## config.mk

```make
export PLATFORM = asap7
export DESIGN_NAME = fifo_wr_arbiter
export DESIGN_NICKNAME = d
export VERILOG_FILES = /design/src/rtl/fifo_wr_arbiter.sv
export SDC_FILE = /design/constraint.sdc
export NUM_CORES = 1
export LEC_CHECK = 0
export BUFFER_PORTS_ARGS = -buffer_cell BUFx2_ASAP7_75t_R
export CAP_MARGIN = 30
export CORE_MARGIN = 1
export CORE_UTILIZATION = 35
export CORNER = BC
export DETAILED_ROUTE_END_ITERATION = 16
export PLACE_DENSITY = 0.56
export SLEW_MARGIN = 20
export SYNTH_ARGS = -nofsm -noshare
export SYNTH_HDL_FRONTEND = slang
export SYNTH_SLANG_ARGS = --single-unit
```

## constraint.sdc

```tcl
# times in ps, capacitances in fF
create_clock -name clk -period 270 [get_ports clk]
set_input_delay 13.5 -clock clk [delete_from_list [all_inputs] [get_ports clk]]
set_output_delay 13.5 -clock clk [all_outputs]
set_load 0.5 [all_outputs]
```

## src/rtl/fifo_wr_arbiter.sv

```systemverilog
// fifo_wr_arbiter: two-producer burst write arbiter feeding one FIFO write port.
// Define FIFO_WR_ARB_STATS_EN to add saturating beats0/beats1/stalls counters.
module fifo_wr_arbiter #(
  parameter int BURST_MAX = 4
) (
  input  logic       clk,
  input  logic       reset,
  input  logic       req0,
  input  logic       req1,
  input  logic [7:0] data0,
  input  logic [7:0] data1,
  input  logic       full,
  output logic       gnt0,
  output logic       gnt1,
  output logic       write_enb,
  output logic [7:0] datain
`ifdef FIFO_WR_ARB_STATS_EN
  ,
  output logic [15:0] beats0,
  output logic [15:0] beats1,
  output logic [15:0] stalls
`endif
);
  typedef enum logic [1:0] {IDLE, G0, G1} state_t;
  state_t state, state_nx;
  logic [7:0] cnt, cnt_nx;
  logic last, last_nx;
  logic own_req, oth_req, beat, done;
  always_ff @(posedge clk or posedge reset)
    if (reset) begin
      state <= IDLE;
      cnt   <= '0;
      last  <= 1'b1;
    end else begin
      state <= state_nx;
      cnt   <= cnt_nx;
      last  <= last_nx;
    end
  always_comb begin
    own_req  = state == G1 ? req1 : req0;
    oth_req  = state == G1 ? req0 : req1;
    beat     = state != IDLE && own_req && !full;
    done     = !own_req || (beat && ({1'b0, cnt} + 9'd1 == 9'(BURST_MAX)));
    state_nx = state;
    cnt_nx   = beat ? cnt + 8'd1 : cnt;
    last_nx  = last;
    if (state == IDLE)
      state_nx = req0 && req1 ? (last ? G0 : G1) : req0 ? G0 : req1 ? G1 : IDLE;
    else if (done) begin
      // the other requester always gets the next burst; otherwise re-grant or go idle
      state_nx = oth_req ? (state == G0 ? G1 : G0) : own_req ? state : IDLE;
      cnt_nx   = '0;
      last_nx  = state == G1;
    end
  end
  always_comb begin
    gnt0      = state == G0 && req0 && !full;
    gnt1      = state == G1 && req1 && !full;
    write_enb = gnt0 | gnt1;
    datain    = state == G0 ? data0 : state == G1 ? data1 : 8'h00;
  end
`ifdef FIFO_WR_ARB_STATS_EN
  always_ff @(posedge clk or posedge reset)
    if (reset) begin
      beats0 <= '0;
      beats1 <= '0;
      stalls <= '0;
    end else begin
      if (gnt0 && beats0 != 16'hFFFF) beats0 <= beats0 + 16'd1;
      if (gnt1 && beats1 != 16'hFFFF) beats1 <= beats1 + 16'd1;
      if (state != IDLE && own_req && full && stalls != 16'hFFFF) stalls <= stalls + 16'd1;
    end
`endif
endmodule

```

==> key figures <==
Critical path
  – Buf+Inv Stages, Crit Path: 1
  – Family with the most delay on the worst path: compound AO/OA/AOI/OAI gates
  – CP peak stage delay: 62 ps
  – Worst path slowest cell: DFFASRHQNx1
  – Crit path DAT: 255 ps
  – WS Path Type: flip-flop to flip-flop
  – CP Capture Type: flip-flop
  – Worst Path Required: 297 ps
  – R2r endpoint: cnt[3]$_DFF_PP0_
  – R2R Setup Slk: roughly 42 ps
  – Critical-path maximum fanout: 8
  – CP Launch Type: flip-flop
  – Crit path cell chain: INVx2 > OR4x2 > AO221x1 > AO21x2 > OA211x2
  – Worst reg2reg startpoint: state[0]$_DFFE_PP0P_
  – Reg2reg path depth: 5

Timing
  – RSZ-0062 raised after global routing: no
  – Rel. slew slack: 78.20%
  – Slew of the pin with the lowest slew margin: approximately 70 ps
  – Final-report setup violation count: 0
  – Crit share post-route: between 80% and 90%
  – Achievable Freq: 4385 MHz
  – Final hold vios: 0
  – Setup TNS: 0 ps
  – Min cycle time layout: 228.1 ps
  – Minimum hold slack: 7.892 ps
  – Pins over their slew limit: 0
  – Clock Skew: 2.368 ps

GRT
  – Largest net degree at the start of global routing: 13
  – GRT Total Usage: 5.263%
  – Number of global-route vias before repair: 968
  – M3 usage: 10.37%
  – Grt M2 use: 11.36%
  – Grt total ovfl: 0
  – GRT M4 Usage: approximately 2.5%
  – First-pass GRT wire length: between 400 and 500 µm
  – Global route hottest layer: M2

Cells and area
  – Share of cells above drive strength 1: 43.48%
  – Antenna cells: 0
  – Layout area overhead: 34.21%
  – Filler Cell Count: 167
  – Nets: 160

Floorplan
  – Row count: 21
  – Die width: between 7 and 8 µm
  – Die area: 62.43 µm²
  – Die height: about 7.9 µm
  – Core Area: around 33 µm²
  – Ports: 32
  – Initial Util: 36.86%

Logic synthesis
  – Synth Register Bits: 11
  – Yosys warns: 1
  – Most frequent cell after synthesis: INVx1
  – Top cell type by total area after synthesis: DFFASRHQNx1
  – Post-synth design cell area: 12.19 µm²
  – Top cells by area, synth: DFFASRHQNx1 34%, AO22x1 8.6%, AND3x1 5.7%
  – Mapped Cells: 94
  – Synth top area share: 34.21%
  – Commonest cells in the netlist: 13 x INVx1, 11 x DFFASRHQNx1, 8 x AND3x1, 8 x AO22x1
  – Ys flop type: DFFASRHQNx1
  – Fraction of registers with async set/reset: 100.0%
  – Sequential share of the synthesized area: between 30% and 40%
  – Avg Cell Area, Syn: 0.1297 µm²
  – Post-synthesis cell type count: 31

Place
  – Detailed Place HPWL: 216.6 µm
  – Buffers on Ports: 31
  – Final GP Congestion: 0.4982

CTS
  – Clk Latency, worst-skew pair: just over 30 ps
  – Clock slew at reported path FFs: 18 ps
  – # Post-CTS Setup Buffers: 0
  – CTS sink count: 11
  – Post-CTS resize count: 0
  – Depth of the CTS H-tree: 1
  – Root Driver: BUFx2
  – CTS tree: built
  – Clk buf depth: 2
  – CTS buffer count: 3

Run
  – Max cap viols: 0

Detailed routing
  – Routed vias: 1014
  – First-pass DRT Iterations: 3
  – Drt wl/cell: 1.444 µm
  – Via density: 5.633
  – Final WL: 260 µm
  – DR DRC count: 0
  – 1st-iter DRT viols: 14
  – Final ANT Viol Nets: 0

Power and ir drop
  – VDD IR max: 9284 µV
  – Pwr/cell area: 15330 nW/µm²
  – Leak: 8.198 nW

Run status
  – Status: finished clean

Hold path
  – HP Class: primary input to asynchronous set/reset pin
[power by group]
group	internal (mW)	switching [mW]	total (mW)
clock network	0.0398	0.0228	0.0625
logic	0.0642	0.0574	0.122
registers	0.0576	0.00902	0.0666
[sequential cells by signal, indices dropped and copies added, names as in the netlist]
signal	count
cnt	8
state	2
last	1
[metrics by stage]
stage	power, mW	area, µm²	cells	setup slack (ps)	utilization, %
4_1_cts	0.2527	16.36	180	43.03	49.47
2_1_floorplan	0.1585	12.63	104	66.50	-
3_3_place_gp	0.1890	15.83	175	47.52	47.88
5_1_grt	0.2605	16.36	180	36.67	49.47
6_report	0.2507	16.36	180	41.94	49.47
3_5_place_dp	0.1899	15.83	175	44.05	47.88
[layout make-up]
class	count	area [µm²]	area share, %
clock buffers	4	0.4520	2.763
flip-flops and latches	11	4.170	25.49
inverters	14	0.6269	3.832
repair buffers	33	2.420	14.79
well taps	42	1.225	7.487
multi-input cells	65	6.984	42.69
tie cells	11	0.4811	2.941
[worst min-delay path: cells and delay by family]
kind / cells / cell delay, ps
buffers and inverters: 3 / 50
[how the worst max path moves through the flow]
| stage | end | start | cells past startpoint | slack [ps] |
|---|---|---|---|---|
| 2_1_floorplan | cnt[3]$_DFF_PP0_ | cnt[2]$_DFF_PP0_ | 6 | 67 |
| 3_3_place_gp | cnt[3]$_DFF_PP0_ | state[0]$_DFFE_PP0P_ | 5 | 48 |
| 3_5_place_dp | cnt[3]$_DFF_PP0_ | state[0]$_DFFE_PP0P_ | 5 | 44 |
| 4_1_cts | cnt[3]$_DFF_PP0_ | state[0]$_DFFE_PP0P_ | 5 | 43 |
| 5_1_grt | cnt[3]$_DFF_PP0_ | state[0]$_DFFE_PP0P_ | 5 | 37 |
| 6_report | cnt[3]$_DFF_PP0_ | state[0]$_DFFE_PP0P_ | 5 | 42 |
[what timing repair did]
action | in CTS | in global routing
hold endpoints to repair | 10 | 0
hold buffers | 1 | 0
endpoints found under the setup margin | 0 | 0
[cells by family (layout without fill, tap and decap cells)]
group,after synthesis,after routing,share of synthesized area [%]
AND/OR/NAND/NOR,35,35,27.87
AO/OA/AOI/OAI,27,27,25.48
buffers and inverters,17,51,8.134
flip-flops,11,11,34.21
XOR/XNOR,3,3,3.947
other,1,11,0.3589
[per-layer routing]
metal  vias to the layer above  routed length (µm)
M7                           -                   0
M6                           0                   0
M5                           0                  19
M4                          21                  31
M3                          61                 111
M2                         520                  97
M1                         412                   -
[cells in the final DEF (no fill, tap or decap), types with 2 or more instances in the layout]
cell	instances
AND4x1	2
OA21x2	2
OAI21x1	3
XNOR2x2	2
OR3x1	3
OR4x1	3
AND3x1	8
NAND2x1	2
AO21x1	7
INVx1	13
TIEHIx1	11
BUFx2	35
OR4x2	2
DFFASRHQNx1	11
OR2x4	2
AND2x2	7
AO22x1	8
OR2x2	2
OA211x2	2
Note: power is estimated with default switching activity, not from simulation.
